[config.mk]
export PLATFORM = ihp-sg13g2
export DESIGN_NAME = ctrl_seq
export DESIGN_NICKNAME = d
export VERILOG_FILES = /design/src/rtl/ctrl_pkg.sv /design/src/rtl/ctrl_decode.sv /design/src/rtl/ctrl_seq.sv
export SDC_FILE = /design/constraint.sdc
export NUM_CORES = 1
export LEC_CHECK = 0
export ABC_AREA = 1
export BUFFER_PORTS_ARGS = -buffer_cell sg13g2_buf_2
export CORE_AREA = 22 22 85 88
export CTS_BUF_LIST = sg13g2_buf_4 sg13g2_buf_8
export CTS_CLUSTER_DIAMETER = 80
export DETAILED_ROUTE_END_ITERATION = 16
export DIE_AREA = 0 0 107 110
export SETUP_SLACK_MARGIN = 0.4
export SYNTH_ARGS = -nofsm -noshare
export SYNTH_HDL_FRONTEND = slang
export SYNTH_SLANG_ARGS = --single-unit
[constraint.sdc]
create_clock -name clk -period 1 [get_ports clk]
set_input_delay 0.2 -clock clk [delete_from_list [all_inputs] [get_ports clk]]
set_output_delay 0.2 -clock clk [all_outputs]
set_load 0.01 [all_outputs]
[src/rtl/ctrl_pkg.sv]
`default_nettype none
// ============================================================================
//  Module      : ctrl_pkg
//  Description : Shared constants and types for the ctrl_seq control
//                sequencer: opcode values, address-mux and shifter codes,
//                sequencer state encoding and the opcode-class decode record.
//  Revision    : 1.0 - initial release
// ============================================================================
package ctrl_pkg;

    // Opcodes (ir[IW-1:IW-4])
    localparam logic [3:0] c_OP_NOP  = 4'd0;
    localparam logic [3:0] c_OP_MOVA = 4'd1;
    localparam logic [3:0] c_OP_MOVB = 4'd2;
    localparam logic [3:0] c_OP_MOVC = 4'd3;
    localparam logic [3:0] c_OP_ADD  = 4'd4;
    localparam logic [3:0] c_OP_SUB  = 4'd5;
    localparam logic [3:0] c_OP_AND  = 4'd6;
    localparam logic [3:0] c_OP_NOT  = 4'd7;
    localparam logic [3:0] c_OP_RSR  = 4'd8;
    localparam logic [3:0] c_OP_RSL  = 4'd9;
    localparam logic [3:0] c_OP_JMP  = 4'd10;
    localparam logic [3:0] c_OP_JZ   = 4'd11;
    localparam logic [3:0] c_OP_JC   = 4'd12;
    localparam logic [3:0] c_OP_IN   = 4'd13;
    localparam logic [3:0] c_OP_OUT  = 4'd14;
    localparam logic [3:0] c_OP_HALT = 4'd15;

    // Memory address mux select
    localparam logic [1:0] c_MADD_PC = 2'b00;
    localparam logic [1:0] c_MADD_RA = 2'b01;
    localparam logic [1:0] c_MADD_WA = 2'b10;

    // Shifter select
    localparam logic [1:0] c_SHI_NONE  = 2'b00;
    localparam logic [1:0] c_SHI_PASS  = 2'b01;
    localparam logic [1:0] c_SHI_RIGHT = 2'b10;
    localparam logic [1:0] c_SHI_LEFT  = 2'b11;

    // Flag-update enables: bit 1 carry, bit 0 zero
    localparam logic [1:0] c_FLAG_NONE  = 2'b00;
    localparam logic [1:0] c_FLAG_CARRY = 2'b10;
    localparam logic [1:0] c_FLAG_BOTH  = 2'b11;

    // Sequencer state encoding
    localparam logic [1:0] c_ST_FETCH = 2'd0;
    localparam logic [1:0] c_ST_EXEC  = 2'd1;
    localparam logic [1:0] c_ST_HALT  = 2'd2;

    // Opcode class plus the static controls of single-cycle operations
    typedef struct packed {
        logic       single;   // completes in one EXEC cycle (nop, mova, add..rsl)
        logic       movb;     // register -> memory store
        logic       movc;     // memory -> register load
        logic       jump;     // jmp / jz / jc
        logic       cond_z;   // jump qualified by zero flag
        logic       cond_c;   // jump qualified by carry flag
        logic       is_in;
        logic       is_out;
        logic       is_halt;
        logic       reg_we;   // single-cycle register write
        logic       alu_m;    // single-cycle arithmetic mode
        logic [1:0] shi_sel;  // single-cycle shifter select
        logic [1:0] flag_en;  // single-cycle flag updates
    } decode_t;

endpackage
`default_nettype wire

[src/rtl/ctrl_decode.sv]
`default_nettype none
// ============================================================================
//  Module      : ctrl_decode
//  Description : Combinational opcode-to-class decode for ctrl_seq.
//  Ports       : opcode (in, 4)        - instruction opcode field
//                dec    (out, decode_t) - opcode class and static controls
//  Revision    : 1.0 - initial release
// ============================================================================
module ctrl_decode
    import ctrl_pkg::*;
(
    input  logic [3:0] opcode,
    output decode_t    dec
);

    always_comb begin
        dec = '0;
        case (opcode)
            c_OP_NOP: begin
                dec.single = 1'b1;
            end
            c_OP_MOVA: begin
                dec.single  = 1'b1;
                dec.reg_we  = 1'b1;
                dec.shi_sel = c_SHI_PASS;
            end
            c_OP_MOVB: dec.movb = 1'b1;
            c_OP_MOVC: dec.movc = 1'b1;
            c_OP_ADD, c_OP_SUB: begin
                dec.single  = 1'b1;
                dec.reg_we  = 1'b1;
                dec.alu_m   = 1'b1;
                dec.shi_sel = c_SHI_PASS;
                dec.flag_en = c_FLAG_BOTH;
            end
            c_OP_AND, c_OP_NOT: begin
                dec.single  = 1'b1;
                dec.reg_we  = 1'b1;
                dec.alu_m   = 1'b1;
                dec.shi_sel = c_SHI_PASS;
                dec.flag_en = c_FLAG_NONE;
            end
            c_OP_RSR, c_OP_RSL: begin
                dec.single  = 1'b1;
                dec.reg_we  = 1'b1;
                dec.alu_m   = 1'b1;
                dec.shi_sel = (opcode == c_OP_RSR) ? c_SHI_RIGHT : c_SHI_LEFT;
                dec.flag_en = c_FLAG_CARRY;
            end
            c_OP_JMP: dec.jump = 1'b1;
            c_OP_JZ: begin
                dec.jump   = 1'b1;
                dec.cond_z = 1'b1;
            end
            c_OP_JC: begin
                dec.jump   = 1'b1;
                dec.cond_c = 1'b1;
            end
            c_OP_IN:   dec.is_in   = 1'b1;
            c_OP_OUT:  dec.is_out  = 1'b1;
            c_OP_HALT: dec.is_halt = 1'b1;
            default: dec.shi_sel = c_SHI_NONE;
        endcase
    end

endmodule
`default_nettype wire

[src/rtl/ctrl_seq.sv]
`default_nettype none
// ============================================================================
//  Module      : ctrl_seq
//  Description : FETCH / EXEC / HALT control sequencer for a small
//                accumulator-style datapath. All outputs are combinational
//                from state, ir, flags and handshake inputs.
//  Ports       : clk, rst (sync, active-high)
//                ir[IW], z, c, mem_ready, in_valid, out_ready   (inputs)
//                reg_ra, reg_wa, madd, alu_s, alu_m, shi_sel, reg_we,
//                ram_xl, ram_dl, pc_ld, pc_inc, ir_ld, flag_en, in_en,
//                out_en, halted                                 (outputs)
//  Revision    : 1.0 - initial release
// ============================================================================
module ctrl_seq
    import ctrl_pkg::*;
#(
    parameter int IW  = 8,
    parameter int RAW = 2
) (
    input  logic           clk,
    input  logic           rst,
    input  logic [IW-1:0]  ir,
    input  logic           z,
    input  logic           c,
    input  logic           mem_ready,
    input  logic           in_valid,
    input  logic           out_ready,
    output logic [RAW-1:0] reg_ra,
    output logic [RAW-1:0] reg_wa,
    output logic [1:0]     madd,
    output logic [3:0]     alu_s,
    output logic           alu_m,
    output logic [1:0]     shi_sel,
    output logic           reg_we,
    output logic           ram_xl,
    output logic           ram_dl,
    output logic           pc_ld,
    output logic           pc_inc,
    output logic           ir_ld,
    output logic [1:0]     flag_en,
    output logic           in_en,
    output logic           out_en,
    output logic           halted
);

    logic [1:0] r_state;
    logic [1:0] w_state_nxt;
    logic [3:0] w_opcode;
    logic       w_taken;
    logic       w_unused_ir;
    decode_t    w_dec;

    assign w_opcode    = ir[IW-1:IW-4];
    // Bits between the register fields and the opcode carry no control meaning.
    assign w_unused_ir = ^ir;

    ctrl_decode u_decode (
        .opcode (w_opcode),
        .dec    (w_dec)
    );

    // Field decode is visible in every state, including reset.
    assign reg_ra = ir[RAW-1:0];
    assign reg_wa = ir[2*RAW-1:RAW];
    assign alu_s  = w_opcode;

    always_ff @(posedge clk) begin
        if (rst) begin
            r_state <= c_ST_FETCH;
        end else begin
            r_state <= w_state_nxt;
        end
    end

    always_comb begin
        w_state_nxt = r_state;
        madd        = c_MADD_PC;
        alu_m       = 1'b0;
        shi_sel     = c_SHI_NONE;
        reg_we      = 1'b0;
        ram_xl      = 1'b0;
        ram_dl      = 1'b0;
        pc_ld       = 1'b0;
        pc_inc      = 1'b0;
        ir_ld       = 1'b0;
        flag_en     = c_FLAG_NONE;
        in_en       = 1'b0;
        out_en      = 1'b0;
        halted      = 1'b0;
        // Unconditional jmp has neither qualifier set.
        w_taken     = w_dec.jump & ((~w_dec.cond_z & ~w_dec.cond_c) |
                                    (w_dec.cond_z & z) | (w_dec.cond_c & c));

        // Reset gates every strobe so an access in flight is dropped
        // in the very cycle rst is seen, whatever the current state.
        if (!rst) begin
            case (r_state)
                c_ST_FETCH: begin
                    ram_dl = 1'b1;
                    if (mem_ready) begin
                        ir_ld       = 1'b1;
                        pc_inc      = 1'b1;
                        w_state_nxt = c_ST_EXEC;
                    end
                end
                c_ST_EXEC: begin
                    if (w_dec.single) begin
                        reg_we      = w_dec.reg_we;
                        alu_m       = w_dec.alu_m;
                        shi_sel     = w_dec.shi_sel;
                        flag_en     = w_dec.flag_en;
                        w_state_nxt = c_ST_FETCH;
                    end else if (w_dec.movb) begin
                        madd    = c_MADD_WA;
                        ram_xl  = 1'b1;
                        shi_sel = c_SHI_PASS;
                        if (mem_ready) w_state_nxt = c_ST_FETCH;
                    end else if (w_dec.movc) begin
                        madd   = c_MADD_RA;
                        ram_dl = 1'b1;
                        reg_we = 1'b1;
                        if (mem_ready) w_state_nxt = c_ST_FETCH;
                    end else if (w_dec.jump) begin
                        if (w_taken) begin
                            madd   = c_MADD_PC;
                            ram_dl = 1'b1;
                            pc_ld  = mem_ready;
                            if (mem_ready) w_state_nxt = c_ST_FETCH;
                        end else begin
                            // Skip over the target word that follows the jump.
                            pc_inc      = 1'b1;
                            w_state_nxt = c_ST_FETCH;
                        end
                    end else if (w_dec.is_in) begin
                        in_en  = in_valid;
                        reg_we = in_valid;
                        if (in_valid) w_state_nxt = c_ST_FETCH;
                    end else if (w_dec.is_out) begin
                        out_en  = 1'b1;
                        alu_m   = 1'b1;
                        shi_sel = c_SHI_PASS;
                        if (out_ready) w_state_nxt = c_ST_FETCH;
                    end else begin
                        w_state_nxt = c_ST_HALT;
                    end
                end
                c_ST_HALT: begin
                    halted = 1'b1;
                end
                default: begin
                    w_state_nxt = c_ST_FETCH;
                end
            endcase
        end
    end

endmodule
`default_nettype wire

==> flow_metrics.tcl, run 1 <==
set metrics [dict create \
    status "finished, violations left" \
    violations "negative setup slack" \
    drv_fanout 0 \
    post_synth_num_cell_types 21 \
    diodes 0 \
    slew_headroom 0.930 \
    routed_wirelength_um 3370 \
    synth_seq_area_share 0.133 \
    critPathMaxFanout 3 \
    metal4_length_um 185 \
    globalplace.congestion 0.530 \
    postLayoutCoreUtil 0.488 \
    holdBufCountCts 0 \
    antenna_found_initial 0 \
    fin_crit_sh 1.16 \
    cp-start-kind "flip-flop" \
    final_common_cell "buf_1" \
    clock_skew_ns 0.00130 \
    worstMarginPinSlew_ns 0.176 \
    slew_violations 0 \
    reg.largest.list "r_state: 2 flops" \
    core_um2 4040 \
    grt_max_degree 8 \
    area_growth_pct 168 \
    regMostFlops "r_state" \
    synth.avg_cell_area_um2 9.44 \
    synth_seq_cells 2 \
    cp.arrival_ns 0.96 \
    syn_inst 78 \
    path_class "reg2out" \
    cts_buffer_depth 2 \
    root_buffer "buf_4" \
    maxCapViolCount 0 \
    drive_gt1_frac 0.500 \
    worstSetupEndpointType "output port" \
    pre_cts_ws_ns -0.108 \
    worstPathRequired_ns 0.80 \
    synth_top_area_frac 0.133 \
    dieArea_um2 11800 \
    grt_pass1_vias 716 \
    setup_slack_ns -0.164 \
    drc 0 \
    hp-class "in2reg" \
    dr_total_vias 754 \
    fin_crit_ns 1.16 \
    viasPerCell 4.96 \
    dr.pass1.iters 4 \
    hold_viol 0 \
    numCtsBuffers 3 \
    peakVddDrop_v 0.00248 \
    wirelength_metal2_um 1880 \
    largest_reg_flops 2 \
    nWellTaps 0 \
    antenna_left 0 \
    power.density_nw_per_um2 265 \
    fin_nets 169 \
    synth_top_cell_by_area "dfrbpq_1" \
    clk_pin_slew_ns 0.02 \
    yosysWarnings 1 \
    start_util 0.182 \
    synthTopCellsByArea "dfrbpq_1, inv_1, nand2_1, nand3_1, buf_1" \
    num_rows 17 \
    wl_metal3_um 1300 \
    setup_violations 17 \
    ctsHtreeMaxLevel 1 \
    syn_area_um2 737 \
    wl_per_cell_um 22.1 \
    grt_usage 0.0370 \
    fmax_ghz 0.859 \
    drtIter0Drc 12 \
    portBuffers 30 \
    rsz0062_at_grt "true" \
    clkLatencyLatePin_ns 0.15 \
    final_cell_mix "buf_1, buf_2, buf_16" \
    cts.sinks 2 \
    die-height_um 110 \
    grt_pass1_wl_um 4770 \
    gr-total-overflow 0 \
    ios 39 \
    p_leak_nw 155 \
    dp_hpwl_um 2330 \
    fp.dieW_um 107 \
    cts_tree "done" \
]
==> cell families after synthesis <==
| group | synth area share |
|---|---|
| AO/OA/AOI/OAI | 0.123 |
| buffers and inverters | 0.217 |
| flip-flops | 0.133 |
| other | 0.00985 |
| AND/OR/NAND/NOR | 0.517 |
==> metrics by stage <==
step                      TNS [ns]  std cells  cell area [um2]  total power, mW  hold slack, ns
final                        -1.75        152             1970            0.522           0.298
after global routing         -2.88        152             1970            0.549           0.305
after CTS                    -1.39        146             1720            0.473           0.297
after detailed placement     -1.11        129             1200            0.252           0.400
after global placement      -0.866        129             1200            0.249           0.392
after floorplan                  0         79              777            0.182           0.250
==> worst max-delay path, cell delays in order (launching register included) <==
cell	delay, ns
dfrbpq_2	0.19
inv_4	0.03
nand2_2	0.05
nor2_2	0.08
inv_2	0.06
nor4_2	0.15
inv_1	0.09
o21ai_1	0.06
buf_2	0.11
==> worst paths after layout <==
check	slack [ns]	cells past startpoint	to	start
hold reg to reg	0.43	3	r_state[0]	r_state[0]
setup reg to reg	-0.08	11	r_state[0]	r_state[1]
hold / removal	0.30	3	r_state[0]	rst
setup / recovery	-0.16	8	shi_sel[0]	r_state[1]
==> report_power, final <==
group	total, mW	switching, mW	internal, mW
Sequential	0.117	0.00245	0.115
Combinational	0.267	0.101	0.166
Clock	0.138	0.0291	0.108
==> area by class of cell <==
cell class	count	area, um2
flip-flops and latches	2	102
clock buffers	3	43.5
tie cells	2	14.5
fillers	238	2070
repair buffers	79	1150
inverters	16	125
multi-input cells	50	535
==> per-layer routing <==
| layer | vias to the layer above | share of wire | GRT usage |
|---|---|---|---|
| Metal5 | - | 0 | 0 |
| Metal4 | 0 | 0.055 | 0 |
| Metal3 | 37 | 0.39 | 0.0475 |
| Metal2 | 324 | 0.56 | 0.107 |
| Metal1 | 393 | - | - |
==> Yosys cell counts <==
library cell / number
a21o_1: 1
a21oi_1: 4
nor4_2: 1
nand2_2: 5
inv_1: 14
o21ai_1: 3
nand3b_1: 2
nor2b_2: 1
nor2_2: 1
nand2b_1: 1
nand2_1: 10
a21oi_2: 1
nor2_1: 6
buf_1: 9
dfrbpq_1: 2
tiehi: 1
inv_4: 1
nand3_1: 8
nand4_1: 2
nor3_1: 4
inv_2: 1
==> what timing repair did <==
item | 4_1_cts | 5_1_grt
hold endpoints to repair | 0 | 0
setup buffers | 14 | 6
gates resized for setup | 37 | 15
endpoints found under the setup margin | 22 | 22
pin swaps | 10 | 9
(Power assumes the default switching activity.)
==> run 2: changes to the inputs <==
- SETUP_SLACK_MARGIN: 0.4 -> 0.02
==> run 2 against run 1 <==
Compared with the run above:
- the flow still finishes with violations (negative setup slack)
- worst setup slack better by 0.028 ns
- maximum frequency up 2.5%
- total power down 20%
- count of clock-buffer cells in the layout unchanged
- global-route usage down 0.36 points
- cell count down 8.6%
- routed wire length down 19%
- register-to-register slack better by 0.25 ns
- largest cell class unchanged
==> flow_metrics.tcl, run 2 (synthesis results as in run 1) <==
set metrics [dict create \
    reg.largest.list "r_state: 2 flops" \
    clk_pin_slew_ns 0.02 \
    fin_crit_sh 1.14 \
    dieArea_um2 11800 \
    peakVddDrop_v 0.00480 \
    fillers 288 \
    ctsHtreeMaxLevel 1 \
    num_rows 17 \
    hold_viol 0 \
    final_cell_mix "buf_2, buf_1, inv_1" \
    routed_wirelength_um 2740 \
    status "finished, violations left" \
    maxCapViolCount 0 \
    dr.pass1.iters 3 \
    gr-total-overflow 0 \
    cts_tree "done" \
    pre_cts_ws_ns -0.110 \
    hp-class "in2reg" \
    drv_fanout 0 \
    grt_pass1_vias 671 \
    fin_nets 156 \
    drtIter0Drc 21 \
    portBuffers 30 \
    diodes 0 \
    worstMarginPinSlew_ns 0.151 \
    cts.sinks 2 \
    die-height_um 110 \
    area_growth_pct 94.3 \
    final_area_um2 1430 \
    reg2reg_setup_slack_ns 0.17 \
    viasPerCell 4.41 \
    worstSetupEndpointType "output port" \
    hold_ws_ns 0.241 \
    path_class "reg2out" \
    root_buffer "buf_4" \
    grt_pass1_wl_um 4240 \
    critPathMaxFanout 3 \
    cts_buffer_depth 2 \
    setup_slack_ns -0.136 \
    placed_area_um2 1170 \
    core_um2 4040 \
    antenna_found_initial 0 \
    nWellTaps 0 \
    start_util 0.182 \
    dr_total_vias 613 \
    holdBufCountCts 0 \
    fp.dieW_um 107 \
    drive_gt1_frac 0.475 \
    ios 39 \
    fin_crit_ns 1.14 \
    clock_skew_ns 0.000267 \
    antenna_left 0 \
    power.density_nw_per_um2 292 \
    cp-start-kind "flip-flop" \
    total_power_mw 0.418 \
    worstPathRequired_ns 0.80 \
    p_leak_nw 170 \
    slew_headroom 0.940 \
    globalplace.congestion 0.526 \
    largest_reg_flops 2 \
    fmax_ghz 0.880 \
    rsz0062_at_grt "true" \
    cp.arrival_ns 0.94 \
    grt_max_degree 7 \
    slew_violations 0 \
    setup_violations 13 \
    numCtsBuffers 3 \
    wl_per_cell_um 19.7 \
    clkLatencyLatePin_ns 0.15 \
    regMostFlops "r_state" \
    drc 0 \
    violations "negative setup slack" \
    dp_hpwl_um 2350 \
    final_common_cell "buf_2" \
    grt_usage 0.0334 \
]
-- run 2: cell count changes in the layout (fill, tap and decap cells not counted), moves of 2 or more --
cell | previous run | this run
inv_4 | 2 | 0
inv_2 | 1 | 4
buf_1 | 35 | 29
nor2_1 | 2 | 4
buf_2 | 27 | 32
buf_16 | 12 | 1
nor2_2 | 5 | 3
-- run 2: final timing paths --
path,cells past startpoint,to,from
setup reg to reg,8,r_state[1],r_state[1]
hold / removal,3,r_state[0],rst
setup / recovery,8,alu_m,r_state[1]
hold reg to reg,3,r_state[0],r_state[0]
-- run 2: routing by layer --
| layer | GRT usage | wire [um] | vias to the layer above |
|---|---|---|---|
| Metal4 | 0 | 0 | 0 |
| Metal3 | 0.0532 | 1200 | 0 |
| Metal1 | - | - | 361 |
| Metal2 | 0.0837 | 1540 | 252 |
| Metal5 | 0 | 0 | - |
-- run 2: metrics by stage --
stage,setup TNS (ns),cells,util
after floorplan,0,79,-
after global placement,-0.616,128,0.290
after detailed placement,-0.890,128,0.290
after CTS,-1.13,136,0.335
after global routing,-1.84,139,0.354
final,-0.941,139,0.354
-- run 2: what timing repair did --
action / CTS / global route
setup endpoints to repair: 15 / 16
pin swaps: 7 / 8
resized for setup: 14 / 12
gates cloned: 0 / 0
setup buffers: 7 / 4
-- run 2: layout make-up --
type	instances	area, um2	area share
inverters	16	107	0.0748
repair buffers	66	640	0.447
clock buffers	3	43.5	0.0304
tie cells	2	14.5	0.0101
flip-flops and latches	2	99.8	0.0697
multi-input cells	50	526	0.368
-- run 2: critical path: stages (launching register included) --
cell,delay (ns)
dfrbpq_2,0.18
inv_2,0.03
nand2_2,0.05
nor2_2,0.08
buf_2,0.10
nand3_1,0.11
buf_1,0.09
nand3_1,0.04
buf_2,0.09
-- run 2: where the power goes --
group / total, mW / internal (mW) / switching (mW)
clock network: 0.139 / 0.108 / 0.0301
logic: 0.164 / 0.0846 / 0.0793
registers: 0.115 / 0.114 / 0.00134
==> run 3: changes to the inputs <==
- SETUP_SLACK_MARGIN: 0.02 -> not set
==> run 3 against run 2 <==
Compared with the run above:
- the flow still finishes with violations (negative setup slack)
- routed wire length increased by 1.0%
- clock power about the same
- sequential share of layout area decreased by 0.28 points
- global-route usage about the same
- cell area increased by 4.2%
- via count increased by 10%
- non-clock buffer count increased by 6
- total power increased by 1.3%
- combinational power increased by 2%
- worst hold slack got worse by 0.0032 ns
- register-to-register slack about the same
- critical endpoint is now flag_en[1]
- critical path type unchanged
- cell count increased by 4.3%
==> flow_metrics.tcl, run 3 (synthesis results as in run 1) <==
set metrics [dict create \
    status "finished, violations left" \
    violations "negative setup slack" \
    portBuffers 30 \
    postLayoutCoreUtil 0.369 \
    viasPerCell 4.66 \
    core_um2 4040 \
    timing.rr.start "r_state[1]" \
    peakVddDrop_v 0.00244 \
    placed_area_um2 1180 \
    clock_skew_ns 0.000474 \
    rr_worst_depth 8 \
    hp-class "in2reg" \
    worstSetupEndpointType "output port" \
    grt_pass1_wl_um 4280 \
    pre_cts_ws_ns -0.120 \
    finalSetupTns_ns -1.30 \
    fp.dieW_um 107 \
    clk_pin_slew_ns 0.02 \
    slew_headroom 0.938 \
    num_rows 17 \
    ios 39 \
    grt_max_degree 6 \
    diodes 0 \
    dp.cells 130 \
    p_leak_nw 170 \
    worstMarginPinSlew_ns 0.155 \
    fin_crit_sh 1.15 \
    final_area_um2 1490 \
    largest_reg_flops 2 \
    hold_viol 0 \
    critical_path.endpoint "flag_en[1]" \
    fmax_ghz 0.868 \
    setup_violations 14 \
    cts.sinks 2 \
    timing.rr.end "r_state[1]" \
    reg.largest.list "r_state: 2 flops" \
    dp_hpwl_um 2260 \
    drc 0 \
    die-height_um 110 \
    grt_usage 0.0333 \
    cp.arrival_ns 0.95 \
    clkLatencyLatePin_ns 0.15 \
    antenna_left 0 \
    power.density_nw_per_um2 284 \
    antenna_found_initial 0 \
    dr_total_vias 676 \
    holdBufCountCts 0 \
    wl_per_cell_um 19.1 \
    start_util 0.182 \
    numCtsBuffers 3 \
    dr.pass1.iters 4 \
    drive_gt1_frac 0.462 \
    cts_buffer_depth 2 \
    final_cell_mix "buf_1, buf_2, inv_1, nand2_2, nand3_1" \
    reg2reg_setup_slack_ns 0.16 \
    worstPathRequired_ns 0.80 \
    cts_tree "done" \
    area_growth_pct 102 \
    setup_slack_ns -0.152 \
    regMostFlops "r_state" \
    routed_wirelength_um 2770 \
    drtIter0Drc 54 \
    final_common_cell "buf_1" \
    rsz0062_at_grt "true" \
    finalNonFillerCells 145 \
    critPathMaxFanout 5 \
    total_power_mw 0.423 \
    hold_ws_ns 0.238 \
    path_class "reg2out" \
    dieArea_um2 11800 \
    maxCapViolCount 0 \
    nWellTaps 0 \
    fin_crit_ns 1.15 \
    critPathLaunch "r_state[1]" \
    drv_fanout 0 \
    grt_pass1_vias 710 \
    ctsHtreeMaxLevel 1 \
    globalplace.congestion 0.526 \
    fin_nets 162 \
    gr-total-overflow 0 \
    slew_violations 0 \
    cp-start-kind "flip-flop" \
    root_buffer "buf_4" \
]
## run 3: power breakdown
part / switching [mW] / internal, mW
Combinational: 0.0827 / 0.0855
Clock: 0.0315 / 0.108
Sequential: 0.00111 / 0.114
## run 3: metal layers
metal,GRT usage,wire length [um],up-vias
Metal2,0.0903,1540,284
Metal3,0.0478,1160,15
Metal1,-,-,377
Metal4,0,67,0
Metal5,0,0,-
## run 3: repair_timing
item / in CTS / in global routing
setup buffers: 13 / 3
endpoints found under the setup margin: 14 / 17
gates resized for setup: 11 / 21
pin swaps: 5 / 8
## run 3: worst min path at each step
stage                 endpoint  slack (ns)       start  depth (start not counted)
CTS                 r_state[0]        0.24         rst                          3
finish              r_state[0]        0.24         rst                          3
detailed placement  r_state[0]        0.40         rst                          3
global route        r_state[0]        0.25         rst                          3
floorplan           r_state[0]        0.25         rst                          1
global placement    r_state[0]        0.39  r_state[0]                          3
## run 3: cell type report
cell class | count | area (um2)
clock buffers | 3 | 43.5
fillers | 273 | 2550
tie cells | 2 | 14.5
inverters | 16 | 112
multi-input cells | 50 | 535
repair buffers | 72 | 686
flip-flops and latches | 2 | 99.8
## run 3: worst max-delay path, stage by stage (launching register included)
cell and delay [ns]:
dfrbpq_2 0.18, inv_2 0.04, nand2_2 0.05, nor2_2 0.10, buf_1 0.09, nand3_1 0.12, o21ai_1 0.12, buf_2 0.11
